## src/rtl/memory_bus_ctrl_pkg.sv

```systemverilog
// memory_bus_ctrl_pkg: shared types for the two-core coherent memory bus controller
package memory_bus_ctrl_pkg;
  typedef logic [31:0] word_t;
  typedef enum logic [1:0] {FREE, BUSY, ACCESS, ERROR} ramstate_t;
  typedef enum logic [3:0] {IDLE, WB1, WB2, INV, SNOOP, C2C1, C2C2, RAM1, RAM2, IFETCH} bus_state_t;
endpackage

```

## src/rtl/memory_bus_ctrl_rr_arbiter.sv

```systemverilog
// rr_arbiter: two-way round-robin grant; the pointed-to side wins when both request
module rr_arbiter (
  input  logic [1:0] req,
  input  logic       pri,
  output logic       grant
);
  assign grant = req[pri] ? pri : ~pri;
endmodule

```

## src/rtl/memory_bus_ctrl.sv

```systemverilog
// memory_bus_ctrl: arbitrates both cores' icache/dcache traffic onto one RAM port
// and drives the snoop side toward the peer dcache
module memory_bus_ctrl
  import memory_bus_ctrl_pkg::*;
#(
  parameter int CPUS = 2
) (
  input  logic                      CLK,
  input  logic                      nRST,
  input  logic [CPUS-1:0]           iREN,
  input  logic [CPUS-1:0][31:0]     iaddr,
  output logic [CPUS-1:0]           iwait,
  output logic [CPUS-1:0][31:0]     iload,
  input  logic [CPUS-1:0]           dREN,
  input  logic [CPUS-1:0]           dWEN,
  input  logic [CPUS-1:0][31:0]     daddr,
  input  logic [CPUS-1:0][31:0]     dstore,
  output logic [CPUS-1:0]           dwait,
  output logic [CPUS-1:0][31:0]     dload,
  input  logic [CPUS-1:0]           cctrans,
  input  logic [CPUS-1:0]           ccwrite,
  output logic [CPUS-1:0]           ccwait,
  output logic [CPUS-1:0]           ccinv,
  output logic [CPUS-1:0][31:0]     ccsnoopaddr,
  output logic                      ramREN,
  output logic                      ramWEN,
  output logic [31:0]               ramaddr,
  output logic [31:0]               ramstore,
  input  logic [31:0]               ramload,
  input  logic [1:0]                ramstate
);
  bus_state_t state, next_state;
  logic r, next_r, s, dpri, ipri, dg, ig, access, leave;
  logic [CPUS-1:0] dreq;
  word_t blk_addr;
  assign s = ~r;
  assign access = ramstate == ACCESS;
  assign leave = state != IDLE && next_state == IDLE;
  // one dcache arbiter serves whichever request class currently has priority
  assign dreq = |dWEN ? dWEN : |cctrans ? cctrans : dREN;
  rr_arbiter u_darb (.req(dreq), .pri(dpri), .grant(dg));
  rr_arbiter u_iarb (.req(iREN), .pri(ipri), .grant(ig));
  always_ff @(posedge CLK) begin
    if (!nRST) begin
      state <= IDLE;
      r <= 1'b0;
      dpri <= 1'b0;
      ipri <= 1'b0;
    end else begin
      state <= next_state;
      r <= next_r;
      dpri <= (leave && state != IFETCH) ? ~r : dpri;
      ipri <= (leave && state == IFETCH) ? ~r : ipri;
    end
  end
  always_comb begin
    next_state = state;
    next_r = r;
    case (state)
      IDLE: begin
        next_r = |dreq ? dg : ig;
        next_state = |dWEN ? WB1 : |cctrans ? INV : |dREN ? SNOOP : |iREN ? IFETCH : IDLE;
      end
      WB1:        next_state = !dWEN[r] ? IDLE : access ? WB2 : WB1;
      WB2:        next_state = (!dWEN[r] || access) ? IDLE : WB2;
      INV:        next_state = IDLE;
      SNOOP:      next_state = ccwrite[s] ? C2C1 : RAM1;
      C2C1:       next_state = !dREN[r] ? IDLE : access ? C2C2 : C2C1;
      RAM1:       next_state = !dREN[r] ? IDLE : access ? RAM2 : RAM1;
      C2C2, RAM2: next_state = (!dREN[r] || access) ? IDLE : state;
      IFETCH:     next_state = (!iREN[r] || access) ? IDLE : IFETCH;
      default:    next_state = IDLE;
    endcase
  end
  always_comb begin
    iwait = '1;
    dwait = '1;
    ccwait = '0;
    ccinv = '0;
    ccsnoopaddr = '0;
    ramREN = 1'b0;
    ramWEN = 1'b0;
    ramaddr = '0;
    ramstore = '0;
    iload = {CPUS{ramload}};
    dload = {CPUS{ramload}};
    blk_addr = {daddr[r][31:3], state == C2C2, 2'b00};
    if (nRST) begin
      case (state)
        WB1, WB2: begin
          ramWEN = 1'b1;
          ramaddr = daddr[r];
          ramstore = dstore[r];
          dwait[r] = ~(access & dWEN[r]);
        end
        INV: begin
          ccwait[s] = 1'b1;
          ccinv[s] = 1'b1;
          ccsnoopaddr[s] = daddr[r];
        end
        SNOOP: begin
          ccwait[s] = 1'b1;
          ccsnoopaddr[s] = daddr[r];
        end
        // dirty peer supplies the block and memory is updated in the same cycle
        C2C1, C2C2: begin
          ccwait[s] = 1'b1;
          ccsnoopaddr[s] = blk_addr;
          dload[r] = dstore[s];
          ramWEN = 1'b1;
          ramaddr = blk_addr;
          ramstore = dstore[s];
          dwait[r] = ~(access & dREN[r]);
        end
        RAM1, RAM2: begin
          ramREN = 1'b1;
          ramaddr = daddr[r];
          dwait[r] = ~(access & dREN[r]);
        end
        IFETCH: begin
          ramREN = 1'b1;
          ramaddr = iaddr[r];
          iwait[r] = ~(access & iREN[r]);
        end
        default: ;
      endcase
    end
  end
endmodule

```

## config.mk

```make
export PLATFORM = ihp-sg13g2
export DESIGN_NAME = memory_bus_ctrl
export DESIGN_NICKNAME = d
export VERILOG_FILES = /design/src/rtl/memory_bus_ctrl_pkg.sv /design/src/rtl/memory_bus_ctrl_rr_arbiter.sv /design/src/rtl/memory_bus_ctrl.sv
export SDC_FILE = /design/constraint.sdc
export NUM_CORES = 1
export LEC_CHECK = 0
export BUFFER_PORTS_ARGS = -buffer_cell sg13g2_buf_4
export CAP_MARGIN = 30
export CORE_MARGIN = 20
export CORE_UTILIZATION = 41
export CTS_CLUSTER_SIZE = 7
export DETAILED_ROUTE_END_ITERATION = 6
export MAX_ROUTING_LAYER = Metal4
export PLACE_DENSITY_LB_ADDON = 0.2
export SLEW_MARGIN = 40
export SYNTH_ARGS = -nofsm -noshare
export SYNTH_HDL_FRONTEND = slang
export SYNTH_SLANG_ARGS = --single-unit
```

## constraint.sdc

```tcl
create_clock -name CLK -period 2 [get_ports CLK]
set_clock_uncertainty 0.15 [all_clocks]
set_input_delay 0.4 -clock CLK [delete_from_list [all_inputs] [get_ports CLK]]
set_output_delay 0.4 -clock CLK [all_outputs]
set_load 0.005 [all_outputs]
```

==> key figures, run 1 <==
Clock network
  • TritonCTS clock tree: done
  • Clock transition at path regs: ~0.02 ns
  • Worst-skew pair later-pin latency: approximately 0.12 ns
  • Root Driver: buf_8
  • Clk buf depth: 2
  • Clock sink count: 7
  • Max H-tree Level: 1
  • CTS Buf Count: 3

Worst setup path
  • Critical path, cell by cell: buf_2 > buf_1 > nor2b_2 > and2_1 > nand2_2 > buf_1 > o21ai_1 > buf_4
  • Slowest-stage cell, CP: dfrbpq_1
  • CP arrival: about 1.4 ns
  • Slowest stage delay, CP: ~0.18 ns
  • Crit start category: flip-flop
  • Reg-to-reg slack, setup: roughly 0.3 ns
  • Critical path origin: state[1]
  • Setup CP Type: reg -> out
  • FF-to-FF Start: r
  • WP depth: 8
  • Worst path required time: 1.45 ns
  • Crit. End Element: output port
  • Cell family with most CP delay: buffers and inverters
  • CP Buf/Inv Count: 4
  • Worst-path fanout max: 8
  • Worst-case reg-to-reg path depth: 8
  • Most used cell, CP: buf_1

STA
  • Final setup margin: slightly above 0.1 ns
  • Setup TNS: 0 ns
  • Fin crit share: 95.0%
  • Final Hold Fails: 0
  • Slew HR: 91.5%
  • Crit path time final: around 1.9 ns
  • Max-fanout violation count: 0
  • Worst-Margin Slew: between 0.2 and 0.25 ns
  • Final Slew Violations: 0
  • Max frequency: between 0.5 and 0.6 GHz
  • Setup violators final: 0
  • RSZ-0062 raised after global routing: false

Route
  • Detailed-route via count: about 7000
  • ANT nets after route: 0
  • Via density: 5.91
  • Pre-Repair DR Iteration Count: 5
  • DR WL/cell: approximately 36 um
  • DRC viols: 0
  • DRT iter0 DRCs: about 530
  • WL final: 42.5 mm

Synth
  • YS warnings: 1
  • Seq/Total Area, Yosys: roughly 4.2%
  • Count leader, synth: and2_1
  • Syn Area/Cell: 11.8 um^2
  • Synth area leader: mux2_1
  • Ranking of synthesized cells by area: mux2_1 23%, and2_1 15%, a21oi_1 7.9%
  • Netlist cell types: 36
  • Main synth FF type: dfrbpq_1
  • Most common library cells after synthesis: 132 x and2_1, 103 x mux2_1, 85 x buf_1, 70 x a21oi_1, 42 x nand2_1
  • Mapped Area: between 8000 and 9000 um^2
  • Yosys top cell area share: 23.2%
  • Synth Instances: 683
  • Synth Register Bits: 7

GRT
  • Initial antenna violation count: 0
  • First-pass GRT wire length: about 60 mm
  • Gr ovfl total: 0
  • Largest net degree at the start of global routing: 9
  • Tot GR Track Use: a little under a quarter
  • Vias in the first global route: around 6800

Floorplan
  • Die H: 180 um
  • Die Width: between 150 and 200 um
  • Initial core utilization: a little over two fifths
  • Rows: 36
  • Tap Cells: 0
  • Io pins: between 500 and 600
  • Core area: about 19000 um^2
  • Die area: 32500 um^2

Hold path
  • Hold path depth: 2
  • Hold Path Class: reg -> reg
  • Hold_sp: dpri

Cells and area
  • Nets: ~1400
  • Final Cell Area: 14900 um^2
  • Layout Cells excl Fill: ~1200
  • Antenna cells: 0
  • Post-Route Utilization: around 80%
  • Layout Area Growth over Synthesis: 84.5%
  • Fraction of layout cells with a size suffix above 1: between 40% and 50%

Outcome
  • Status: completed

Place
  • # port buffers: about 500
  • Final HPWL from detailed placement: 38.9 mm
  • DP Area: 14700 um^2
  • Final RePlAce weighted congestion: 0.883
  • Cell count after placement: around 1200
  • Setup WS pre-CTS: about 0.023 ns

Power and ir drop
  • Maximum vdd drop: 0.00306 V
  • Cell leakage power: 422 nW
  • PwrDens: 113 nW/um^2

Run
  • Max-cap violations: 0
worst paths after layout:
check / endpoint
min: dpri
max: ramaddr[5]
max reg2reg: dpri
min reg2reg: dpri
cell families after synthesis:
logic type,Yosys count,share of synthesized area (%)
and+or+nand+nor,243,27.3
AOI/OAI and AO/OA,185,24.1
buffers and inverters,142,20.5
muxes,104,23.6
DFF,7,4.25
xor gates and xnor gates,1,0.180
other,1,0.0899
power breakdown:
part	internal, W	total (W)	switching (W)
Clock	0.000112	0.000156	0.0000442
Combinational	0.000762	0.00132	0.000562
Sequential	0.000202	0.000207	0.00000525
layer usage:
layer	GRT usage [%]	wire, um
Metal5	-	0
Metal4	1.69	2220
Metal2	41.7	21900
Metal3	25.6	18400
timing repair:
item,4_1_cts,5_1_grt
hold buffers,0,0
resized for setup,8,19
pin swaps,1,4
setup buffers,2,5
endpoints found under the setup margin,12,117
tightest hold or removal path: cells and delay by family (launching register included):
family | cells | cell delay (ns)
DFF | 1 | 0.19
muxes | 1 | 0.12
and+or+nand+nor | 1 | 0.08
flip-flops by register name, indices dropped and copies added, names as in the netlist:
name and flops:
ipri 1, r 1, state 4, dpri 1
cell type report:
cell class                 count  area (um^2)
timing repair buffer         615         8280
multi-input combinational    533         6080
fill                         881         4120
sequential                     7          345
clock buffer                   3         70.8
inverter                      10         54.4
tie                            7         50.8
clock inverter                 1         5.44
per-stage QoR:
step | total power, W | hold WS (ns)
after floorplan | 0.000820 | 0.219
after global placement | 0.00147 | 0.241
after detailed placement | 0.00150 | 0.268
after CTS | 0.00167 | 0.277
after global routing | 0.00179 | 0.301
final | 0.00169 | 0.271
cell usage in the layout (no fill, tap or decap), drive strengths merged, types with 5 or more instances in the layout:
| cell type | n |
|---|---|
| a21oi | 71 |
| a221oi | 35 |
| a22oi | 37 |
| and2 | 132 |
| buf | 618 |
| dfrbpq | 7 |
| inv | 11 |
| mux2 | 103 |
| nand2 | 45 |
| nand2b | 5 |
| nand4 | 7 |
| nor2 | 16 |
| nor2b | 9 |
| nor3 | 6 |
| o21ai | 41 |
| or2 | 8 |
| tiehi | 7 |
Power figures use the tool's default switching activity.
==> run 2, diff against run 1 <==
CORE_UTILIZATION = 40   (was 41)
GPL_TIMING_DRIVEN = 0   (was not set)
MAX_ROUTING_LAYER = not set   (was Metal4)
SYNTH_HIERARCHICAL = 1   (was not set)
==> key figures, run 2 <==
Clock network
  • CTS Buf Count: 3
  • Post-CTS Hold Fix Bufs: 0
  • Clock sink count: 7
  • Clock transition at path regs: 0.04 ns
  • Worst-skew pair later-pin latency: 0.17 ns
  • Root Driver: buf_4
  • TritonCTS clock tree: done
  • Max H-tree Level: 1
  • Clk buf depth: 2

Worst setup path
  • Setup CP Type: reg -> out
  • Worst-path fanout max: 8
  • Worst path required time: 1.45 ns
  • Critical path origin: state[0]
  • Crit start category: flip-flop
  • Crit. End Element: output port
  • CP arrival: 1.63 ns
  • FF-to-FF Start: state[1]

Floorplan
  • Die Width: 178 um
  • Io pins: a little over 500
  • Rows: 35
  • Tap Cells: 0
  • Initial core utilization: 41.9%
  • Core area: about 18000 um^2
  • Die H: 178 um
  • Die area: roughly 32000 um^2

Synth
  • Count leader, synth: mux2_1
  • YS warnings: 5
  • Seq/Total Area, Yosys: 4.49%
  • Main synth FF type: dfrbpq_1
  • Synth area leader: mux2_1
  • Mux cell area share after synthesis: 24.5%
  • XOR/XNOR share of the synthesized area: 0.380%
  • Netlist cell types: 32
  • Area share of and/or/nand/nor cells after synthesis: 28.0%
  • Syn Area/Cell: around 12 um^2
  • Most common library cells after synthesis: 102 x mux2_1, 95 x and2_1, 88 x buf_1, 66 x a221oi_1, 50 x o21ai_1
  • Compound-Gate Fraction of Synth Area: 24.0%
  • Ranking of synthesized cells by area: mux2_1 24%, a221oi_1 13%, and2_1 11%
  • Yosys top cell area share: approximately 24%
  • Mapped Area: around 7600 um^2
  • Synth Instances: about 650
  • Synth Register Bits: 7
  • Largest family of logic cells by synthesized area: simple AND/OR/NAND/NOR gates

Cells and area
  • Antenna cells: 0
  • Biggest register: state
  • Fraction of layout cells with a size suffix above 1: between 50% and 60%
  • Commonest cells after routing, fill and taps aside: 519 x buf_4, 124 x buf_1, 102 x mux2_1
  • Max FFs per register: 4
  • Filler instances: 358
  • Final Cell Area: 17200 um^2
  • Commonest non-fill, non-tap cell in the layout: buf_4
  • Layout Cells excl Fill: ~1300
  • Nets: 1511
  • Layout Area Growth over Synthesis: 126%

Route
  • WL final: approximately 60 mm
  • DRT iter0 DRCs: 1290
  • DRC viols: 0
  • Detailed-route via count: between 9000 and 10000
  • Routed Metal4 length: roughly 9.3 mm
  • ANT nets after route: 0
  • Metal2 WL: about 26 mm
  • WL Metal3: 24.2 mm
  • DR WL/cell: between 40 and 50 um
  • Pre-Repair DR Iteration Count: 5
  • Via density: about 7.2

Power and ir drop
  • Cell leakage power: between 300 and 400 nW
  • Maximum vdd drop: approximately 0.0014 V
  • Clock power share: 4.9%
  • Internal power: ~0.0012 W
  • Net Sw Power: 0.000832 W
  • PwrDens: 116 nW/um^2
  • Seq pwr share: approximately a tenth
  • Switch share: 41.5%
  • Logic pwr share: between 80 and 90%
  • Total power: roughly 0.0020 W

GRT
  • First-pass GRT wire length: 67.3 mm
  • Tot GR Track Use: 19.9%
  • Initial antenna violation count: 0
  • Largest net degree at the start of global routing: 9
  • Vias in the first global route: ~7300
  • Gr ovfl total: 0

Place
  • Setup WS pre-CTS: -0.441 ns
  • Final HPWL from detailed placement: 42.5 mm
  • # port buffers: around 500
  • Final RePlAce weighted congestion: between 0.6 and 0.7
  • DP Area: 15400 um^2
  • Cell count after placement: approximately 1200

Outcome
  • Failing checks: setup timing
  • Status: finished, violations left

STA
  • Final Hold Fails: 0
  • Crit path time final: ~2.2 ns
  • Max frequency: 0.459 GHz
  • Slew HR: 88.6%
  • Final Slew Violations: 0
  • Max-fanout violation count: 0
  • Fin crit share: 109%
  • Final setup margin: -0.180 ns
  • Setup violators final: approximately 140
  • RSZ-0062 raised after global routing: true
  • Setup TNS: -6.86 ns
  • Worst-Margin Slew: between 0.2 and 0.3 ns

Hold path
  • Hold Path Class: reg -> reg
  • Hold_sp: ipri

Run
  • Max-cap violations: 0
[run 2: cell types whose count changed in the layout (fill, tap and decap cells not counted), sizes merged, moves of 3 or more]
cell    before  now
a21oi       71   40
nor3         6   40
nand2       45   50
and2       132   95
o21ai       41   50
nor2        16   19
nor2b        9    4
a221oi      35   66
a22oi       37    4
buf        618  742
[run 2: routing by layer]
layer / up-vias / GRT usage, % / part of all wire [%]
Metal2: 4402 / 50.0 / 43
Metal5: - / 0 / 0.65
Metal4: 66 / 2.04 / 16
Metal1: 3563 / - / -
Metal3: 1172 / 30.0 / 41
[run 2: path summary, 6_finish.rpt]
check                endpoint  slack (ns)  depth (start not counted)
setup / recovery  ramaddr[25]       -0.18                         12
hold / removal           ipri        0.28                          2
setup reg to reg         dpri        0.28                          8
hold reg to reg          ipri        0.28                          2
[run 2: critical path, stage by stage (launching register included)]
cell	delay, ns
dfrbpq_2	0.25
buf_1	0.10
nand2_2	0.05
o21ai_1	0.10
o21ai_1	0.20
and2_2	0.18
buf_8	0.08
buf_16	0.07
buf_16	0.07
buf_16	0.07
nand2_2	0.05
o21ai_1	0.08
buf_4	0.16
[run 2: per-stage QoR]
stage	util [%]	hold slack (ns)
final	94.6	0.282
after global routing	94.6	0.290
after CTS	90.1	0.252
after detailed placement	84.6	0.241
after global placement	82.1	0.237
after floorplan	-	0.222
[run 2: kinds of logic after synthesis]
group           after synthesis
other cells                   1
simple gates                237
xor+xnor                      2
flops                         7
mux                         103
buf+inv                     142
compound gates              161
[run 2: repair_timing]
action / CTS / global route
setup buffers: 27 / 32
gates resized for setup: 152 / 80
pin swaps: 40 / 69
endpoints found under the setup margin: 197 / 162
[run 2: power groups by stage]
stage,sequential (W),combinational (W),clock [W]
2_1_floorplan,0.000206,0.000533,0
3_3_place_gp,0.000206,0.00128,0
3_5_place_dp,0.000206,0.00135,0
4_1_cts,0.000206,0.00146,0.0000940
5_1_grt,0.000212,0.00175,0.000104
6_report,0.000212,0.00170,0.0000992
[run 2: area by class of cell]
cell class	count	area, um^2	area share, %
plain buffers	123	1460	8.44
clock buffers	3	43.5	0.252
flip-flops and latches	7	350	2.03
inverters	12	74.4	0.431
tie cells	7	50.8	0.295
multi-input cells	503	6030	35.0
clock inverters	1	5.44	0.0316
repair buffers	616	9230	53.5
==> run 3, diff against run 2 <==
ABC_AREA = 1   (was not set)
CORE_UTILIZATION = 39   (was 40)
==> key figures, run 3 <==
Synth
  • Count leader, synth: o21ai_1
  • YS warnings: 5
  • Yosys top cell area share: between 10 and 15%
  • Most common library cells after synthesis: 105 x o21ai_1, 90 x nor2_1, 81 x buf_1, 73 x nand2_1, 71 x a21oi_1
  • Synth Instances: between 700 and 800
  • Synth Register Bits: 7
  • Mapped Area: 7030 um^2
  • Seq/Total Area, Yosys: roughly 4.9%
  • Main synth FF type: dfrbpq_1
  • Synth area leader: o21ai_1
  • Syn Area/Cell: between 9 and 10 um^2
  • Netlist cell types: 27
  • Ranking of synthesized cells by area: o21ai_1 14%, nor2_1 9.3%, a21oi_1 9.2%

Clock network
  • Post-CTS Hold Fix Bufs: 0
  • Clk buf depth: 2
  • Clock sink count: 7
  • CTS Buf Count: 3
  • Root Driver: buf_4
  • Max H-tree Level: 1

Place
  • Final HPWL from detailed placement: about 41 mm
  • DP Area: around 15000 um^2
  • # port buffers: 503
  • Final RePlAce weighted congestion: between 0.7 and 0.8

Outcome
  • Failed at: 5_1_grt
  • First reported error: [ERROR DPL-0033] detailed placement checks failed during check placement.
  • Status: aborted with a tool error

Floorplan
  • Rows: 34
  • Io pins: just over 500
  • Die Width: about 170 um
  • Die H: between 150 and 200 um
  • Initial core utilization: 40.8%

STA
  • Grt repair worst endpoint: dpri$_SDFFE_PN0P_/D
  • Worst End Pin Type: register data pin

GRT
  • Largest net degree at the start of global routing: 9
  • Initial antenna violation count: 0
[run 3: changes by cell type after synthesis, moves of 14 or more]
cell / change
and2_1: -94
nor2_1: +74
mux2_1: -71
a221oi_1: -65
nor2b_1: +60
inv_1: +57
o21ai_1: +55
nand3_1: +37
nor3_1: -35
a21oi_1: +31
a22oi_1: +27
nand2_1: +27
buf_2: +14
[run 3: cell families after synthesis]
logic type | after synthesis | share of synthesized area, %
compound gates | 208 | 27.7
buf+inv | 197 | 21.6
flops | 7 | 4.88
mux | 31 | 8.01
other cells | 1 | 0.103
simple gates | 316 | 37.7
[run 3: what timing repair did]
item / 4_1_cts
setup endpoints to repair: 177
pin swaps: 9
endpoints found under the hold margin: 0
resized for setup: 86
setup buffers: 42
[run 3: metrics by stage]
step | setup TNS, ns | instances | util (%) | setup WS, ns | hold slack [ns]
3_5_place_dp | -44.40 | 1322 | 85.7 | -0.541 | 0.240
3_3_place_gp | -1.16 | 1269 | 83.5 | -0.0427 | 0.238
2_1_floorplan | 0 | 766 | - | 0.361 | 0.212
4_1_cts | 0 | 1368 | 90.1 | 0.000649 | 0.250
==> run 4, diff against run 3 <==
CORE_UTILIZATION = 35   (was 39)
CTS_CLUSTER_SIZE = not set   (was 7)
PLACE_DENSITY_LB_ADDON = 0.15   (was 0.2)
==> key figures, run 4 <==
Floorplan
  • Rows: 36
  • Core area: roughly 19000 um^2
  • Io pins: between 500 and 600
  • Die area: about 33000 um^2
  • Die H: 182 um
  • Die Width: about 180 um
  • Initial core utilization: between 30% and 40%
  • Tap Cells: 0

Clock network
  • Clk buf depth: 2
  • Post-CTS Hold Fix Bufs: 0
  • Worst-skew pair later-pin latency: between 0.1 and 0.15 ns
  • Clock sink count: 7
  • Clock transition at path regs: 0.02 ns
  • Root Driver: buf_8
  • TritonCTS clock tree: done
  • CTS Buf Count: 3
  • Max H-tree Level: 1

Cells and area
  • Commonest non-fill, non-tap cell in the layout: buf_4
  • Nets: between 1500 and 2000
  • Antenna cells: 0
  • Fraction of layout cells with a size suffix above 1: slightly below 50%
  • Biggest register: state
  • Commonest cells after routing, fill and taps aside: 520 x buf_4, 115 x buf_1, 105 x o21ai_1
  • Max FFs per register: 4
  • Final Cell Area: ~16000 um^2
  • Layout Area Growth over Synthesis: 124%

Synth
  • Netlist cell types: 27
  • Mux cell area share after synthesis: 8.01%
  • Most common library cells after synthesis: 105 x o21ai_1, 90 x nor2_1, 81 x buf_1, 73 x nand2_1, 71 x a21oi_1
  • XOR/XNOR share of the synthesized area: 0%
  • Synth Instances: 760
  • Seq/Total Area, Yosys: under 10%
  • Yosys top cell area share: a little over an eighth
  • Synth Register Bits: 7
  • Compound-Gate Fraction of Synth Area: 27.7%
  • Main synth FF type: dfrbpq_1
  • Ranking of synthesized cells by area: o21ai_1 14%, nor2_1 9.3%, a21oi_1 9.2%
  • Count leader, synth: o21ai_1
  • Mapped Area: 7030 um^2
  • Synth area leader: o21ai_1
  • Area share of and/or/nand/nor cells after synthesis: about 38%
  • Syn Area/Cell: slightly above 9 um^2
  • YS warnings: 5
  • Largest family of logic cells by synthesized area: simple AND/OR/NAND/NOR gates

GRT
  • Largest net degree at the start of global routing: 9
  • Vias in the first global route: ~7200
  • Initial antenna violation count: 0
  • First-pass GRT wire length: ~62 mm
  • Gr ovfl total: 0
  • Metal4 Track Usage GR: under 10%
  • Metal3 usage: between 20% and 30%
  • Grt Metal2 use: between 30% and 40%
  • Busiest grt layer: Metal2
  • Tot GR Track Use: about 17%

STA
  • Worst-Margin Slew: 0.204 ns
  • Max frequency: roughly 0.5 GHz
  • RSZ-0062 raised after global routing: true
  • Final setup margin: -0.00283 ns
  • Crit path time final: 2.00 ns
  • Final Slew Violations: 0
  • Fin crit share: 100%
  • Slew HR: around 92%
  • Setup TNS: -0.00283 ns
  • Final Hold Fails: 0
  • Max-fanout violation count: 0
  • Setup violators final: 1

Route
  • DRC viols: 0
  • DR WL/cell: 33.4 um
  • Via density: roughly 5.6
  • Detailed-route via count: approximately 7600
  • DRT iter0 DRCs: ~580
  • WL final: ~45 mm
  • Routed Metal4 length: 3.17 mm
  • WL Metal3: roughly 22 mm
  • ANT nets after route: 0
  • Metal2 WL: 20.1 mm
  • Pre-Repair DR Iteration Count: 5

Worst setup path
  • Reg-to-reg slack, setup: 0.45 ns
  • FF-to-FF Start: r
  • CP arrival: roughly 1.5 ns
  • Crit. End Element: output port
  • Reg-to-Reg End: dpri
  • Worst-case reg-to-reg path depth: 12
  • Worst path required time: around 1.5 ns
  • Crit start category: flip-flop
  • CP Capture Point: ramaddr[27]
  • Worst-path fanout max: 3
  • Critical path origin: state[2]
  • Setup CP Type: reg -> out

Place
  • DP Area: about 15000 um^2
  • # port buffers: about 500
  • Final HPWL from detailed placement: around 40 mm
  • Final RePlAce weighted congestion: between 0.7 and 0.8

Power and ir drop
  • Cell leakage power: about 400 nW
  • PwrDens: roughly 120 nW/um^2
  • Maximum vdd drop: between 0.003 and 0.004 V

Outcome
  • Failing checks: setup timing
  • Status: finished, violations left

Hold path
  • Hold Path Class: reg -> reg
  • Hold path depth: 2

Run
  • Max-cap violations: 0
-- run 4: cell counts after synthesis --
Identical to the previous run, type by type.
-- run 4: kinds of logic (layout without fill, tap and decap cells) --
group / Yosys count / in the layout
other: 1 / 7
muxes: 31 / 31
DFF: 7 / 7
buffers and inverters: 197 / 783
and+or+nand+nor: 316 / 316
AOI/OAI and AO/OA: 208 / 208
-- run 4: routing by layer --
layer,part of all wire [%],vias up
Metal1,-,3628
Metal2,44,3522
Metal3,48,396
Metal4,7.0,6
Metal5,0.027,-
-- run 4: timing repair --
action	4_1_cts	5_1_grt
setup buffers	10	17
pin swaps	6	21
endpoints found under the hold margin	0	0
setup endpoints to repair	178	132
resized for setup	75	54
-- run 4: where the power goes --
| part | total (W) | switching, W | internal (W) |
|---|---|---|---|
| logic | 0.00149 | 0.000626 | 0.000863 |
| clock network | 0.000153 | 0.0000409 | 0.000111 |
| registers | 0.000217 | 0.00000991 | 0.000207 |
-- run 4: through the flow --
step | setup slack (ns) | hold slack [ns] | utilization, % | instances | total power [W]
after floorplan | 0.361 | 0.212 | - | 766 | 0.000750
after global placement | -0.0570 | 0.230 | 74.8 | 1269 | 0.00149
after detailed placement | -0.512 | 0.238 | 76.8 | 1322 | 0.00155
after CTS | 0.000707 | 0.246 | 79.1 | 1336 | 0.00176
after global routing | -0.102 | 0.272 | 81.9 | 1352 | 0.00196
final | -0.00283 | 0.239 | 81.9 | 1352 | 0.00186
-- run 4: worst max-delay path: stages, from the launching register on --
cell	delay, ns
dfrbpq_2	0.19
inv_1	0.04
nand2_1	0.11
nor2_1	0.16
nor2_2	0.08
nand2_2	0.06
o21ai_1	0.12
buf_8	0.11
buf_16	0.07
buf_16	0.07
buf_8	0.07
o21ai_1	0.11
buf_4	0.13
-- run 4: cell type report --
class / instances / area, um^2
Clock buffer: 3 / 70.8
Timing Repair Buffer: 583 / 8380
Sequential cell: 7 / 352
Buffer: 118 / 1140
Inverter: 78 / 464
Clock inverter: 1 / 5.44
Fill cell: 874 / 3490
Multi-Input combinational cell: 555 / 5260
Tie cell: 7 / 50.8
-- run 4: worst min path at each step --
stage                     start  endpoint  slack [ns]
after floorplan            dpri      dpri        0.21
after global placement     dpri      dpri        0.23
after detailed placement   ipri      ipri        0.24
after CTS                  ipri      ipri        0.25
after global routing       ipri      ipri        0.27
final                      ipri      ipri        0.24
